$ cat config.mk
export PLATFORM = asap7
export DESIGN_NAME = renesas_i2c_target
export DESIGN_NICKNAME = d
export VERILOG_FILES = /design/src/rtl/renesas_i2c_pkg.sv /design/src/rtl/i2c_line_filter.sv /design/src/rtl/renesas_i2c_target.sv
export SDC_FILE = /design/constraint.sdc
export NUM_CORES = 1
export LEC_CHECK = 0
export CORE_ASPECT_RATIO = 0.7
export CORE_MARGIN = 1
export CORE_UTILIZATION = 30
export CORNER = TC
export DETAILED_ROUTE_END_ITERATION = 6
export DONT_BUFFER_PORTS = 1
export HOLD_SLACK_MARGIN = 5.0
export PLACE_DENSITY = 0.51
export SETUP_SLACK_MARGIN = 30.0
export SLEW_MARGIN = 40
export SYNTH_ARGS = -nofsm -noshare
export SYNTH_HDL_FRONTEND = slang
export SYNTH_SLANG_ARGS = --single-unit
$ cat constraint.sdc
# times in ps, capacitances in fF
create_clock -name aclk -period 445 [get_ports aclk]
set_input_delay 22.25 -clock aclk [delete_from_list [all_inputs] [get_ports aclk]]
set_output_delay 22.25 -clock aclk [all_outputs]
set_load 2 [all_outputs]
$ cat src/rtl/renesas_i2c_pkg.sv
// Shared types and constants for the renesas_i2c_target register-page responder.
package renesas_i2c_pkg;

    localparam int         I2C_BITS     = 8;
    localparam logic [6:0] DEF_DEV_ADDR = 7'h5B;

    typedef enum logic [3:0] {
        IDLE,
        ADDR,
        ACK_A,
        OFFS,
        ACK_O,
        WR,
        ACK_W,
        RD,
        MACK,
        IGNORE
    } i2c_state_e;

endpackage

$ cat src/rtl/i2c_line_filter.sv
// Two-flop synchroniser plus a majority-free run-length filter: the output only
// follows the line once FILT_LEN consecutive synchronised samples agree.
module i2c_line_filter #(
    parameter int FILT_LEN = 3
) (
    input  logic aclk,
    input  logic aresetn,
    input  logic line_i,
    output logic line_o,
    output logic rise_o,
    output logic fall_o
);

    logic [1:0]          sync_q;
    logic [FILT_LEN-1:0] hist_q;

    // Synchronise, collect history and accept a level only after a full stable run.
    always_ff @(posedge aclk or negedge aresetn) begin
        if (!aresetn) begin
            sync_q <= '1;
            hist_q <= '1;
            line_o <= 1'b1;
            rise_o <= 1'b0;
            fall_o <= 1'b0;
        end else begin
            sync_q <= {sync_q[0], line_i};
            hist_q <= {hist_q[FILT_LEN-2:0], sync_q[1]};
            rise_o <= 1'b0;
            fall_o <= 1'b0;
            if ((&hist_q) && !line_o) begin
                line_o <= 1'b1;
                rise_o <= 1'b1;
            end else if (!(|hist_q) && line_o) begin
                line_o <= 1'b0;
                fall_o <= 1'b1;
            end
        end
    end

endmodule

$ cat src/rtl/renesas_i2c_target.sv
// I2C target exposing a 256-byte register page through a single-cycle store port.
//
// state  | meaning
// IDLE   | bus free or not yet seen a START
// ADDR   | shifting in the address byte
// ACK_A  | driving ACK for our address
// OFFS   | shifting in the register offset
// ACK_O  | driving ACK for the offset
// WR     | shifting in a write data byte
// ACK_W  | driving ACK for a write byte
// RD     | driving a read byte MSB first
// MACK   | sampling the master ACK/NACK after a read byte
// IGNORE | not addressed or read ended; wait for START/STOP
module renesas_i2c_target
    import renesas_i2c_pkg::*;
#(
    parameter logic [6:0] DEV_ADDR = DEF_DEV_ADDR,
    parameter int         FILT_LEN = 3,
    parameter int         HOLD_CYC = 8
) (
    input  logic       aclk,
    input  logic       aresetn,
    input  logic       scl_i,
    input  logic       sda_i,
    output logic       sda_t,
    output logic       reg_wen,
    output logic       reg_ren,
    output logic [7:0] reg_addr,
    output logic [7:0] reg_wdata,
    input  logic [7:0] reg_rdata,
    output logic       busy,
    output logic [7:0] nack_cnt
);

    localparam int         HOLD_W   = $clog2(HOLD_CYC + 1);
    localparam logic [2:0] BIT_LAST = 3'(I2C_BITS - 1);

    logic scl, scl_rise, scl_fall;
    logic sda, sda_rise, sda_fall;

    i2c_line_filter #(.FILT_LEN(FILT_LEN)) u_scl_filt (
        .aclk(aclk), .aresetn(aresetn), .line_i(scl_i),
        .line_o(scl), .rise_o(scl_rise), .fall_o(scl_fall)
    );

    i2c_line_filter #(.FILT_LEN(FILT_LEN)) u_sda_filt (
        .aclk(aclk), .aresetn(aresetn), .line_i(sda_i),
        .line_o(sda), .rise_o(sda_rise), .fall_o(sda_fall)
    );

    i2c_state_e        state_q, state_d;
    logic [2:0]        bit_cnt_q;
    logic [7:0]        sreg_q;
    logic [7:0]        offset_q;
    logic              rw_q;
    logic              inc_pend_q;
    logic              rd_cap_q;
    logic              pend_low_q;
    logic [HOLD_W-1:0] hold_cnt_q;
    logic              start_c, stop_c, drive_low_c;
    logic [7:0]        byte_in;

    assign start_c = sda_fall && scl;
    assign stop_c  = sda_rise && scl;
    assign byte_in = {sreg_q[6:0], sda};

    // What SDA should do for the bit phase that opens at the SCL fall just seen.
    always_comb begin
        drive_low_c = 1'b0;
        case (state_q)
            ACK_A, ACK_O, ACK_W: drive_low_c = 1'b1;
            RD:                  drive_low_c = ~sreg_q[7];
            default:             drive_low_c = 1'b0;
        endcase
    end

    // Next-state decode; START/STOP win over any bit activity.
    always_comb begin
        state_d = state_q;
        if (start_c) begin
            state_d = ADDR;
        end else if (stop_c) begin
            state_d = IDLE;
        end else if (scl_rise) begin
            case (state_q)
                ADDR:    if (bit_cnt_q == BIT_LAST)
                             state_d = (byte_in[7:1] == DEV_ADDR) ? ACK_A : IGNORE;
                ACK_A:   state_d = rw_q ? RD : OFFS;
                OFFS:    if (bit_cnt_q == BIT_LAST) state_d = ACK_O;
                ACK_O:   state_d = WR;
                WR:      if (bit_cnt_q == BIT_LAST) state_d = ACK_W;
                ACK_W:   state_d = WR;
                RD:      if (bit_cnt_q == BIT_LAST) state_d = MACK;
                MACK:    state_d = sda ? IGNORE : RD;
                default: state_d = state_q;
            endcase
        end
    end

    // State register.
    always_ff @(posedge aclk or negedge aresetn) begin
        if (!aresetn) state_q <= IDLE;
        else          state_q <= state_d;
    end

    // Datapath: shifting, store strobes, offset tracking and held SDA drive.
    always_ff @(posedge aclk or negedge aresetn) begin
        if (!aresetn) begin
            sda_t      <= 1'b1;
            reg_wen    <= 1'b0;
            reg_ren    <= 1'b0;
            reg_addr   <= '0;
            reg_wdata  <= '0;
            busy       <= 1'b0;
            nack_cnt   <= '0;
            bit_cnt_q  <= '0;
            sreg_q     <= '0;
            offset_q   <= '0;
            rw_q       <= 1'b0;
            inc_pend_q <= 1'b0;
            rd_cap_q   <= 1'b0;
            pend_low_q <= 1'b0;
            hold_cnt_q <= '0;
        end else begin
            reg_wen  <= 1'b0;
            reg_ren  <= 1'b0;
            rd_cap_q <= reg_ren;
            if (rd_cap_q) sreg_q <= reg_rdata;

            if (hold_cnt_q != '0) begin
                hold_cnt_q <= hold_cnt_q - HOLD_W'(1);
                if (hold_cnt_q == HOLD_W'(1)) sda_t <= ~pend_low_q;
            end

            if (start_c || stop_c) begin
                sda_t      <= 1'b1;
                hold_cnt_q <= '0;
                bit_cnt_q  <= '0;
                busy       <= 1'b0;
                inc_pend_q <= 1'b0;
                if (inc_pend_q) offset_q <= offset_q + 8'd1;
            end else begin
                if (scl_fall) begin
                    hold_cnt_q <= HOLD_W'(HOLD_CYC);
                    pend_low_q <= drive_low_c;
                    if (inc_pend_q) begin
                        offset_q   <= offset_q + 8'd1;
                        inc_pend_q <= 1'b0;
                    end
                end
                if (scl_rise) begin
                    case (state_q)
                        ADDR: begin
                            sreg_q    <= byte_in;
                            bit_cnt_q <= bit_cnt_q + 3'd1;
                            if (bit_cnt_q == BIT_LAST && byte_in[7:1] == DEV_ADDR) begin
                                busy <= 1'b1;
                                rw_q <= sda;
                            end
                        end
                        OFFS: begin
                            sreg_q    <= byte_in;
                            bit_cnt_q <= bit_cnt_q + 3'd1;
                            if (bit_cnt_q == BIT_LAST) offset_q <= byte_in;
                        end
                        WR: begin
                            sreg_q    <= byte_in;
                            bit_cnt_q <= bit_cnt_q + 3'd1;
                            if (bit_cnt_q == BIT_LAST) begin
                                reg_wen   <= 1'b1;
                                reg_addr  <= offset_q;
                                reg_wdata <= byte_in;
                            end
                        end
                        ACK_A: begin
                            bit_cnt_q <= '0;
                            if (rw_q) begin
                                reg_ren  <= 1'b1;
                                reg_addr <= offset_q;
                            end
                        end
                        ACK_O: bit_cnt_q <= '0;
                        ACK_W: begin
                            bit_cnt_q  <= '0;
                            inc_pend_q <= 1'b1;
                        end
                        RD: begin
                            sreg_q    <= {sreg_q[6:0], 1'b0};
                            bit_cnt_q <= bit_cnt_q + 3'd1;
                        end
                        MACK: begin
                            bit_cnt_q <= '0;
                            if (!sda) begin
                                offset_q <= offset_q + 8'd1;
                                reg_ren  <= 1'b1;
                                reg_addr <= offset_q + 8'd1;
                            end else if (nack_cnt != 8'hFF) begin
                                nack_cnt <= nack_cnt + 8'd1;
                            end
                        end
                        default: ;
                    endcase
                end
            end
        end
    end

endmodule

==> metrics.txt, run 1 <==
worst setup path start state_q[1]$_DFFE_PN0P_; Residual DRC 0; RSZ-0062 raised after global routing false; I/O Buffers 0; vias per cell 7.13; CORE AREA slightly above 200 um2; DRT iter0 DRCs around 130; FFs w/ async S/R, synth 1.00; clock root buffer BUFx4; sequential fraction of the synthesis area 0.452; Clock Skews about 4.6 ps; Leak 0.0503 uW; HP Class primary input to flip-flop; final worst path period share 0.795; WP depth 5; FP Rows 44; post-route ant nets 0; CTS tree built; Power Density slightly above 8000 nW/um2; Routed WL per cell approximately 2.2 um; via count 4398; Detail Placement HPWL between 900 and 1000 um; sequential share of power 0.390; # diodes 0; # nets final 536; maximum VDD drop 2.25 mV; Clk pwr share 0.252; Post-Syn Instances 430; max cap viols 0; Final Hold Fails 0; Pre-antenna DRT Iters 4; share of cells above drive strength 1 0.244; crit path max fanout 11; reg2reg path depth 5; CP bufs+invs 1; CP Capture Type flip-flop; combinational share of power 0.358; area leader, netlist DFFASRHQNx1; startpoint types flip-flop; critical-path cell list INVx1 > OR4x1 > OR2x2 > AOI21x1 > OA21x2; post-synthesis cell type count 43; Area Growth Syn to Fin 12.6%; Clk Latency, worst-skew pair 65 ps; Die H 14.1 um; commonest cells after routing, fill and taps aside DFFASRHQNx1, TIEHIx1, INVx1; WP data required 492 ps; status complete, no violations; Slew Limit Headroom 0.591; post-layout min period 354 ps; ys flop type DFFASRHQNx1; FF+latch count, synth 75; reg2reg start state_q[1]$_DFFE_PN0P_; TritonCTS Buffers 9; R2R Path End reg_addr[0]$_DFFE_PN0P_; GP Congestion 0.594; Die X 19.3 um; CTS H-tree depth 3; Starting Density 0.307; Post-Route WL 1360 um; crit path to reg_addr[0]$_DFFE_PN0P_; Syn Std Cell Area ~63 um2; clock sink count 75; I/O pins 40; yosys warns 1; vias in the first global route around 4000; critical path's slowest cell DFFASRHQNx1; Switching Fraction 0.402; Max Fclk about 2800 MHz; total track usage 0.0637; first-pass GRT wire length 2140 um; worst setup path class flip-flop to flip-flop; largest net degree at the start of global routing 64; r2r setup slk between 90 and 100 ps; Psw 233 uW; clock transition at the registers of the reported paths around 25 ps; Die Area 272 um2; Mapped Avg Cell Area roughly 0.15 um2; sum of negative setup slack 0 ps; Synth area leaders DFFASRHQNx1, AO21x1, OR3x1; Int Pwr 347 uW; Max clock buf depth 2; post-layout util 0.346; Worst Path Arrival about 400 ps; top-area cell type share of the netlist area 0.452; GRT overflow 0; Worst-Margin Slew approximately 130 ps; # setup viols final 0; max-slew violations 0; CP top delay family simple AND/OR/NAND/NOR gates; max incr delay on CP roughly 96 ps
## stage by stage
| stage | worst slack (ps) | instance area, um2 | hold slack, ps | total power, uW | std cells |
|---|---|---|---|---|---|
| detailed placement | 97.1 | 66.3 | 2.80 | 423 | 568 |
| floorplan | 162 | 66.1 | -4.42 | 412 | 504 |
| CTS | 93.5 | 70.7 | 6.69 | 583 | 616 |
| global route | 75.5 | 70.8 | 5.94 | 605 | 617 |
| finish | 91.3 | 70.8 | 9.25 | 580 | 617 |
| global placement | 105 | 66.3 | 2.83 | 422 | 568 |
## state kept, by name (all words and copies together) (netlist names), 2 cells and up
signal and count:
bit_cnt_q 3, hold_cnt_q 4, nack_cnt 8, offset_q 8, reg_addr 8, reg_wdata 8
sreg_q 8, state_q 4, u_scl_filt.hist_q 3, u_scl_filt.sync_q 2, u_sda_filt.hist_q 3, u_sda_filt.sync_q 2
## cell usage after synthesis, drive strengths merged, types with 2 or more instances
master / instances
NAND2: 22
AO21: 36
AND3: 16
OAI21: 18
AND2: 15
XNOR2: 12
AOI21: 6
DFFASRHQN: 75
AO22: 2
AO221: 5
OA211: 6
AOI22: 2
OA21: 25
AO32: 11
OR3: 31
AO211: 7
NOR3: 2
AND4: 6
BUF: 30
XOR2: 4
NOR2: 7
AND5: 3
INV: 62
OR2: 3
OR4: 14
## worst reg2reg max path, delay by kind of cell (launching register included)
kind,cells,stage delay (ps)
AO/OA/AOI/OAI,2,80
buffers and inverters,1,37
AND/OR/NAND/NOR,2,124
flip-flops,1,96
## cell type report
type / instances / area, um2
clock buffers: 14 / 1.75
fillers: 965 / 134
multi-input cells: 262 / 28.8
inverters: 62 / 2.73
clock inverters: 2 / 0.175
tie cells: 75 / 3.28
well taps: 88 / 2.57
repair buffers: 39 / 3.13
flip-flops and latches: 75 / 28.4
## timing repair
action | in CTS | in global routing
hold buffers | 32 | 1
endpoints found under the hold margin | 85 | 1
setup buffers | 0 | 0
## logic make-up after synthesis
logic type | synth area share
buffers and inverters | 0.0900
flip-flops | 0.452
XOR/XNOR | 0.0424
AND/OR/NAND/NOR | 0.182
AO/OA/AOI/OAI | 0.233
other | 0.000696
## worst min-delay path by stage
stage | startpoint | to | slack (ps) | cells past startpoint
final | reg_rdata[2] | sreg_q[2]$_DFF_PN0_ | 9 | 4
after global routing | reg_rdata[2] | sreg_q[2]$_DFF_PN0_ | 6 | 4
after CTS | reg_rdata[2] | sreg_q[2]$_DFF_PN0_ | 7 | 4
after detailed placement | aresetn | reg_wdata[6]$_DFFE_PN0P_ | 3 | 0
after global placement | aresetn | reg_wdata[6]$_DFFE_PN0P_ | 3 | 0
after floorplan | aresetn | sda_t$_DFFE_PN1P_ | -4 | 0
## power by group through the flow
| stage | sequential [uW] | clock [uW] | combinational, uW |
|---|---|---|---|
| floorplan | 204 | 0 | 208 |
| global placement | 230 | 0 | 192 |
| detailed placement | 231 | 0 | 193 |
| CTS | 226 | 149 | 208 |
| global route | 230 | 156 | 219 |
| finish | 226 | 146 | 208 |
## metal layers
| layer | global-route usage | vias up | routed length (um) |
|---|---|---|---|
| M1 | - | 1588 | - |
| M2 | 0.164 | 2521 | 604 |
| M3 | 0.113 | 254 | 592 |
| M4 | 0.0229 | 35 | 135 |
| M5 | 0.0142 | 0 | 26 |
| M6 | 0 | 0 | 0 |
| M7 | 0 | - | 0 |
Note: power is estimated with default switching activity, not from simulation.
==> run 2, diff against run 1 <==
==> constraint.sdc (replaced) <==
# times in ps, capacitances in fF
create_clock -name aclk -period 340 [get_ports aclk]
set_input_delay 17 -clock aclk [delete_from_list [all_inputs] [get_ports aclk]]
set_output_delay 17 -clock aclk [all_outputs]
set_load 2 [all_outputs]
==> run 2 against run 1 <==
Effect of this change: register-to-register slack got worse by 55 ps; clock skew is 0.48 ps higher; critical path depth is the same; hold slack improved by 8.0 ps; final cell count increased by 3.4%; clock power is 15% higher; global-route usage rose by 0.066 points; worst setup slack worse by 55 ps; critical path type unchanged.
==> metrics.txt, run 2 (synthesis results as in run 1) <==
via count 4515 (+2.7%); final worst path period share 0.893 (+0.0978); M3 WL post-DR 609 um (+2.9%); WP data required 388 ps (-103 ps); Max clock buf depth 2 (unchanged); # nets final 557 (+3.9%); vias per cell 7.08 (-0.72%); post-layout min period 303 ps (-50.2 ps); Leak 0.0532 uW (+5.8%); # diodes 0 (unchanged); GRT overflow 0 (unchanged); Area Growth Syn to Fin 15.0%; Pre-antenna DRT Iters 4 (unchanged); CORE AREA 205 um2 (unchanged); max-slew violations 0 (unchanged); PnR Total Power 769 uW (+32%); DP Worst Slack 32.4 ps (-64.7 ps); Clk Latency, worst-skew pair 66 ps (about the same); I/O pins 40 (unchanged); Die X 19.3 um (unchanged); largest net degree at the start of global routing 64 (unchanged); # setup viols final 0 (unchanged); Final Hold Fails 0 (unchanged); Residual DRC 0 (unchanged); status complete, no violations; total track usage 0.0644 (+0.000658); CTS tree built; TritonCTS Buffers 9 (unchanged); maximum VDD drop 2.64 mV (+17%); Die Area 272 um2 (unchanged); Min Hold Slack 17.3 ps (+8.02 ps); sum of negative setup slack 0 ps (unchanged); Die H 14.1 um (unchanged); WL M4 156 um (+16%); FP Rows 44 (unchanged); crit path max fanout 9 (-2); Worst-Margin Slew 114 ps (-17.1 ps); vias in the first global route 4056 (+2.3%); commonest cells after routing, fill and taps aside DFFASRHQNx1, TIEHIx1, INVx1; worst setup path class flip-flop to flip-flop; share of cells above drive strength 1 0.273 (+0.0289); I/O Buffers 0 (unchanged); post-layout util 0.353 (+0.00734); clock root buffer BUFx4; clock transition at the registers of the reported paths 25 ps (about the same); Power Density 10600 nW/um2 (+30%); Routed WL per cell 2.18 um (-1.1%); max cap viols 0 (unchanged); r2r setup slk 37 ps (-55 ps); startpoint types flip-flop; GP Congestion 0.569 (-4.1%); CTS H-tree depth 3 (unchanged); Max Fclk 3300 MHz (+17%); RSZ-0062 raised after global routing false; first-pass GRT wire length 2160 um (+0.89%); Detail Placement HPWL 978 um (-0.54%); Post-Route WL 1390 um (+2.3%); HP Class primary input to flip-flop; CP Capture Type flip-flop; post-route ant nets 0 (unchanged); Slew Limit Headroom 0.644 (+0.0534); Clock Skews 5.08 ps (+0.480 ps); Starting Density 0.307 (unchanged); clock sink count 75 (unchanged); worst setup margin 36.5 ps (-54.8 ps); DRT iter0 DRCs 136 (+1.5%); Worst Path Arrival 352 ps (-48 ps); WL M2 594 um (-1.7%)
## run 2: cell types whose count changed in the layout (fill, tap and decap cells not counted)
cell	change
BUFx3	+13
BUFx2	+7
BUFx8	-2
BUFx10	-1
BUFx6f	+1
INVx3	+1
INVx4	+1
INVx5	+1
## run 2: cell type report
| cell class | instances | area [um2] |
|---|---|---|
| clock buffers | 11 | 1.20 |
| clock inverters | 5 | 0.437 |
| fillers | 980 | 132 |
| inverters | 62 | 2.73 |
| multi-input cells | 262 | 28.8 |
| flip-flops and latches | 75 | 28.4 |
| well taps | 88 | 2.57 |
| tie cells | 75 | 3.28 |
| repair buffers | 60 | 4.93 |
## run 2: what timing repair did
item / in CTS / in global routing
hold endpoints to repair: 85 / 0
setup buffers: 2 / 0
setup endpoints to repair: 1 / 0
hold buffers: 40 / 0
## run 2: worst paths after layout
| kind | startpoint | to | cells after the start |
|---|---|---|---|
| worst max-delay path | state_q[2]$_DFFE_PN0P_ | reg_addr[7]$_DFFE_PN0P_ | 5 |
| worst min-delay path | scl_i | u_scl_filt.sync_q[0]$_DFF_PN1_ | 5 |
| worst max register to register | state_q[2]$_DFFE_PN0P_ | reg_addr[7]$_DFFE_PN0P_ | 5 |
| worst min register to register | u_sda_filt.sync_q[0]$_DFF_PN1_ | u_sda_filt.sync_q[1]$_DFF_PN1_ | 1 |
| max in group asynchronous | aresetn | sda_t$_DFFE_PN1P_ | 5 |
| min in group asynchronous | aresetn | reg_wdata[6]$_DFFE_PN0P_ | 5 |
## run 2: per-layer routing
layer	vias to the layer above	track usage	part of all wire
M2	2568	0.165	0.43
M5	0	0.0128	0.021
M6	0	0	0
M1	1632	-	-
M3	281	0.111	0.44
M7	-	0	0
M4	34	0.0280	0.11
## run 2: report_power, final
group | total (uW) | switching (uW) | leakage, uW | internal (uW)
logic | 323 | 175 | 0.0398 | 148
registers | 277 | 44.3 | 0.0115 | 233
clock network | 168 | 98.3 | 0.00196 | 70.2
## run 2: critical path, stage by stage (launching register included)
cell	delay [ps]
DFFASRHQNx1	77
BUFx3	37
OR4x1	44
OR2x2	41
AOI21x1	47
OA21x2	35
## run 2: stage by stage
stage / instance area, um2 / cells
6_report: 72.3 / 638
3_5_place_dp: 67.3 / 580
3_3_place_gp: 67.3 / 580
4_1_cts: 72.3 / 638
2_1_floorplan: 66.1 / 504
5_1_grt: 72.3 / 638
==> run 3, diff against run 2 <==
--- a/config.mk
+++ b/config.mk
@@ -12,9 +12,11 @@
 export DETAILED_ROUTE_END_ITERATION = 6
 export DONT_BUFFER_PORTS = 1
 export HOLD_SLACK_MARGIN = 5.0
-export PLACE_DENSITY = 0.51
+export PLACE_DENSITY = 0.53
 export SETUP_SLACK_MARGIN = 30.0
 export SLEW_MARGIN = 40
 export SYNTH_ARGS = -nofsm -noshare
 export SYNTH_HDL_FRONTEND = slang
+export SYNTH_HIERARCHICAL = 1
+export SYNTH_MINIMUM_KEEP_SIZE = 0
 export SYNTH_SLANG_ARGS = --single-unit
==> constraint.sdc (replaced) <==
# times in ps, capacitances in fF
create_clock -name aclk -period 275 [get_ports aclk]
set_input_delay 13.75 -clock aclk [delete_from_list [all_inputs] [get_ports aclk]]
set_output_delay 13.75 -clock aclk [all_outputs]
set_load 2 [all_outputs]
==> run 3 against run 2 <==
Effect of this change: clock-buffer cell count increased by 1; the run now ends with setup timing unresolved; design area increased by 13%; flip-flop and latch count is the same; final cell count is 14% higher; first-iteration DRC count down 43%; via count up 10%; critical endpoint is now offset_q[5]$_DFF_PN0_; combinational power up 40%; global-route usage is 0.29 points higher; critical path depth increased by 1; clock skew is 0.25 ps lower; highest routed layer unchanged.
==> metrics.txt, run 3 <==
M2 Use GR 0.166 (+0.000857); M3 GRT Util 0.126 (+0.0142); top cells by count, synth DFFASRHQNx1, INVx1, AO21x1; # setup viols final 5 (+5); crit path to offset_q[5]$_DFF_PN0_; R2R Path End offset_q[5]$_DFF_PN0_; largest net degree at the start of global routing 76 (+19%); # nets final 646 (+16%); grt M4 use 0.0245 (-0.00346); Routed WL per cell 2.03 um (-6.9%); Final Hold Fails 0 (unchanged); commonest cells after routing, fill and taps aside DFFASRHQNx1, TIEHIx1, BUFx3; via count 4971 (+10%); crit path max fanout 5 (-4); failing checks setup timing; r2r setup slk -5 ps (-42 ps); Worst-Margin Slew 126 ps (+12.3 ps); worst setup margin -5.43 ps (-42.0 ps); DRT iter0 DRCs 78 (-43%); share of cells above drive strength 1 0.407 (+0.134); TritonCTS Buffers 9 (unchanged); CTS tree built; CTS H-tree depth 3 (unchanged); Leak 0.0723 uW (+36%); post-layout min period 280 ps (-23.0 ps); RSZ-0062 raised after global routing true; Post-Syn Instances 455 (+5.8%); CORE AREA 205 um2 (+0.31%); WP data required 334 ps (-54 ps); Clock Skews 4.83 ps (-0.245 ps); Area Growth Syn to Fin 29.2%; post-synthesis compound-gate area fraction 0.232 (-0.000846); Power Density 12500 nW/um2 (+17%); yosys warns 34 (+33); Die H 14.1 um (+0.20%); total track usage 0.0673 (+0.00294); HP Class primary input to asynchronous set/reset pin; Die Area 274 um2 (+0.41%); Starting Density 0.308 (+0.000458); Worst Path Arrival 340 ps (-12 ps); startpoint types flip-flop; Top Usage Layer GRT M2; worst setup path class flip-flop to flip-flop; post-route ant nets 0 (unchanged); status finished, violations left; post-synthesis cell type count 35 (-19%); vias per cell 6.84 (-3.4%); Finished Layout Cells 727 (+14%); FFs w/ async S/R, synth 1.00 (unchanged); Syn Std Cell Area 63.2 um2 (+0.46%); reg2reg path depth 6 (+1); reg2reg start state_q[1]$_DFFE_PN0P_; I/O Buffers 0 (unchanged); GRT overflow 0 (unchanged); FF+latch count, synth 75 (unchanged); FP Rows 44 (unchanged); worst setup path start state_q[1]$_DFFE_PN0P_; first-pass GRT wire length 2310 um (+6.6%); Slew Limit Headroom 0.606 (-0.0386); Pre-antenna DRT Iters 3 (-1); cell with the most instances after synthesis DFFASRHQNx1; Die X 19.3 um (+0.21%); adder-cell area share of the yosys netlist 0 (unchanged); clock root buffer BUFx4; Residual DRC 0 (unchanged); Mapped Avg Cell Area 0.139 um2 (-5.1%); sequential fraction of the synthesis area 0.450 (-0.00209); Simple-Gate Fraction of Synth Area 0.200 (+0.0181); GP Congestion 0.563 (-1.1%); vias in the first global route 4495 (+11%); Max clock buf depth 2 (unchanged); # diodes 0 (unchanged); top-area cell type share of the netlist area 0.450 (-0.00209); CP Capture Type flip-flop; placed cells 644 (+11%); ys flop type DFFASRHQNx1; XOR/XNOR Fraction of Synth Area 0.0355 (-0.00689); Clk Latency, worst-skew pair 65 ps (about the same); max cap viols 0 (unchanged); Synth area leaders DFFASRHQNx1, AO21x1, INVx1; maximum VDD drop 3.59 mV (+36%); clock transition at the registers of the reported paths 27 ps (+2 ps); final worst path period share 1.02 (+0.127); area leader, netlist DFFASRHQNx1; max-slew violations 0 (unchanged); clock sink count 75 (unchanged); I/O pins 40 (unchanged); Post-Route WL 1470 um (+6.0%); Detail Placement HPWL 1020 um (+4.3%); largest family of logic cells by synthesized area compound AO/OA/AOI/OAI gates; sum of negative setup slack -12.9 ps (-12.9 ps); Max Fclk 3570 MHz (+8.2%)
==> run 3: cell count changes after synthesis, sizes merged, moves of 9 or more <==
cell   delta
AOI21    +10
OR3      -10
INV       +9
NAND2     +9
OA211     +9
==> run 3: worst max-delay path: stages (launching register included) <==
cell	delay (ps)
DFFASRHQNx1	74
BUFx3	33
OR5x1	61
BUFx3	26
AO211x2	26
AO22x1	25
AO221x1	31
==> run 3: routing by layer <==
metal / routed length [um] / share of wire
M2: 614 / 0.42
M3: 677 / 0.46
M4: 151 / 0.10
M5: 30 / 0.020
M6: 0 / 0
M7: 0 / 0
==> run 3: through the flow <==
stage	hold slack [ps]	total power (uW)	setup slack (ps)	instance area (um2)	util
after global routing	8.04	1060	-10.7	81.6	0.398
final	9.86	1020	-5.43	81.6	0.398
after floorplan	-12.9	654	-15.8	67.3	-
after detailed placement	-6.00	733	-6.57	72.3	0.352
after global placement	-5.82	732	-4.87	72.3	0.352
after CTS	8.08	996	-2.03	79.9	0.389
==> run 3: what timing repair did <==
item,CTS,global route
hold endpoints to repair,85,0
pin swaps,45,24
setup endpoints to repair,47,51
setup buffers,17,11
hold buffers,35,0
cloned,3,1
==> run 3: cell type report <==
type / count / area [um2]
clock inverters: 4 / 0.394
inverters: 71 / 3.40
flip-flops and latches: 75 / 28.4
well taps: 88 / 2.57
fillers: 1007 / 124
clock buffers: 12 / 1.37
tie cells: 75 / 3.28
multi-input cells: 284 / 31.4
repair buffers: 118 / 10.8
==> run 3: power breakdown <==
group | internal (uW) | leakage, uW | switching, uW | total, uW
clock | 98.0 | 0.00217 | 122 | 220
sequential | 303 | 0.0117 | 41.2 | 344
combinational | 221 | 0.0584 | 232 | 453
total | 622 | 0.0723 | 395 | 1020
==> run 3: worst min-delay path by stage <==
stage | from | to
floorplan | aresetn | sda_t$_DFFE_PN1P_
global placement | aresetn | u_scl_filt/sync_q[0]$_DFF_PN1_
detailed placement | aresetn | u_scl_filt/sync_q[0]$_DFF_PN1_
CTS | reg_rdata[1] | sreg_q[1]$_DFF_PN0_
global route | reg_rdata[1] | sreg_q[1]$_DFF_PN0_
finish | aresetn | u_sda_filt/rise_o$_DFF_PN0_
==> run 3: cell families (layout without fill, tap and decap cells) <==
group / count (synthesis) / count (layout)
compound gates: 131 / 132
xor+xnor: 14 / 14
buf+inv: 95 / 205
flops: 75 / 75
other cells: 3 / 75
simple gates: 137 / 138
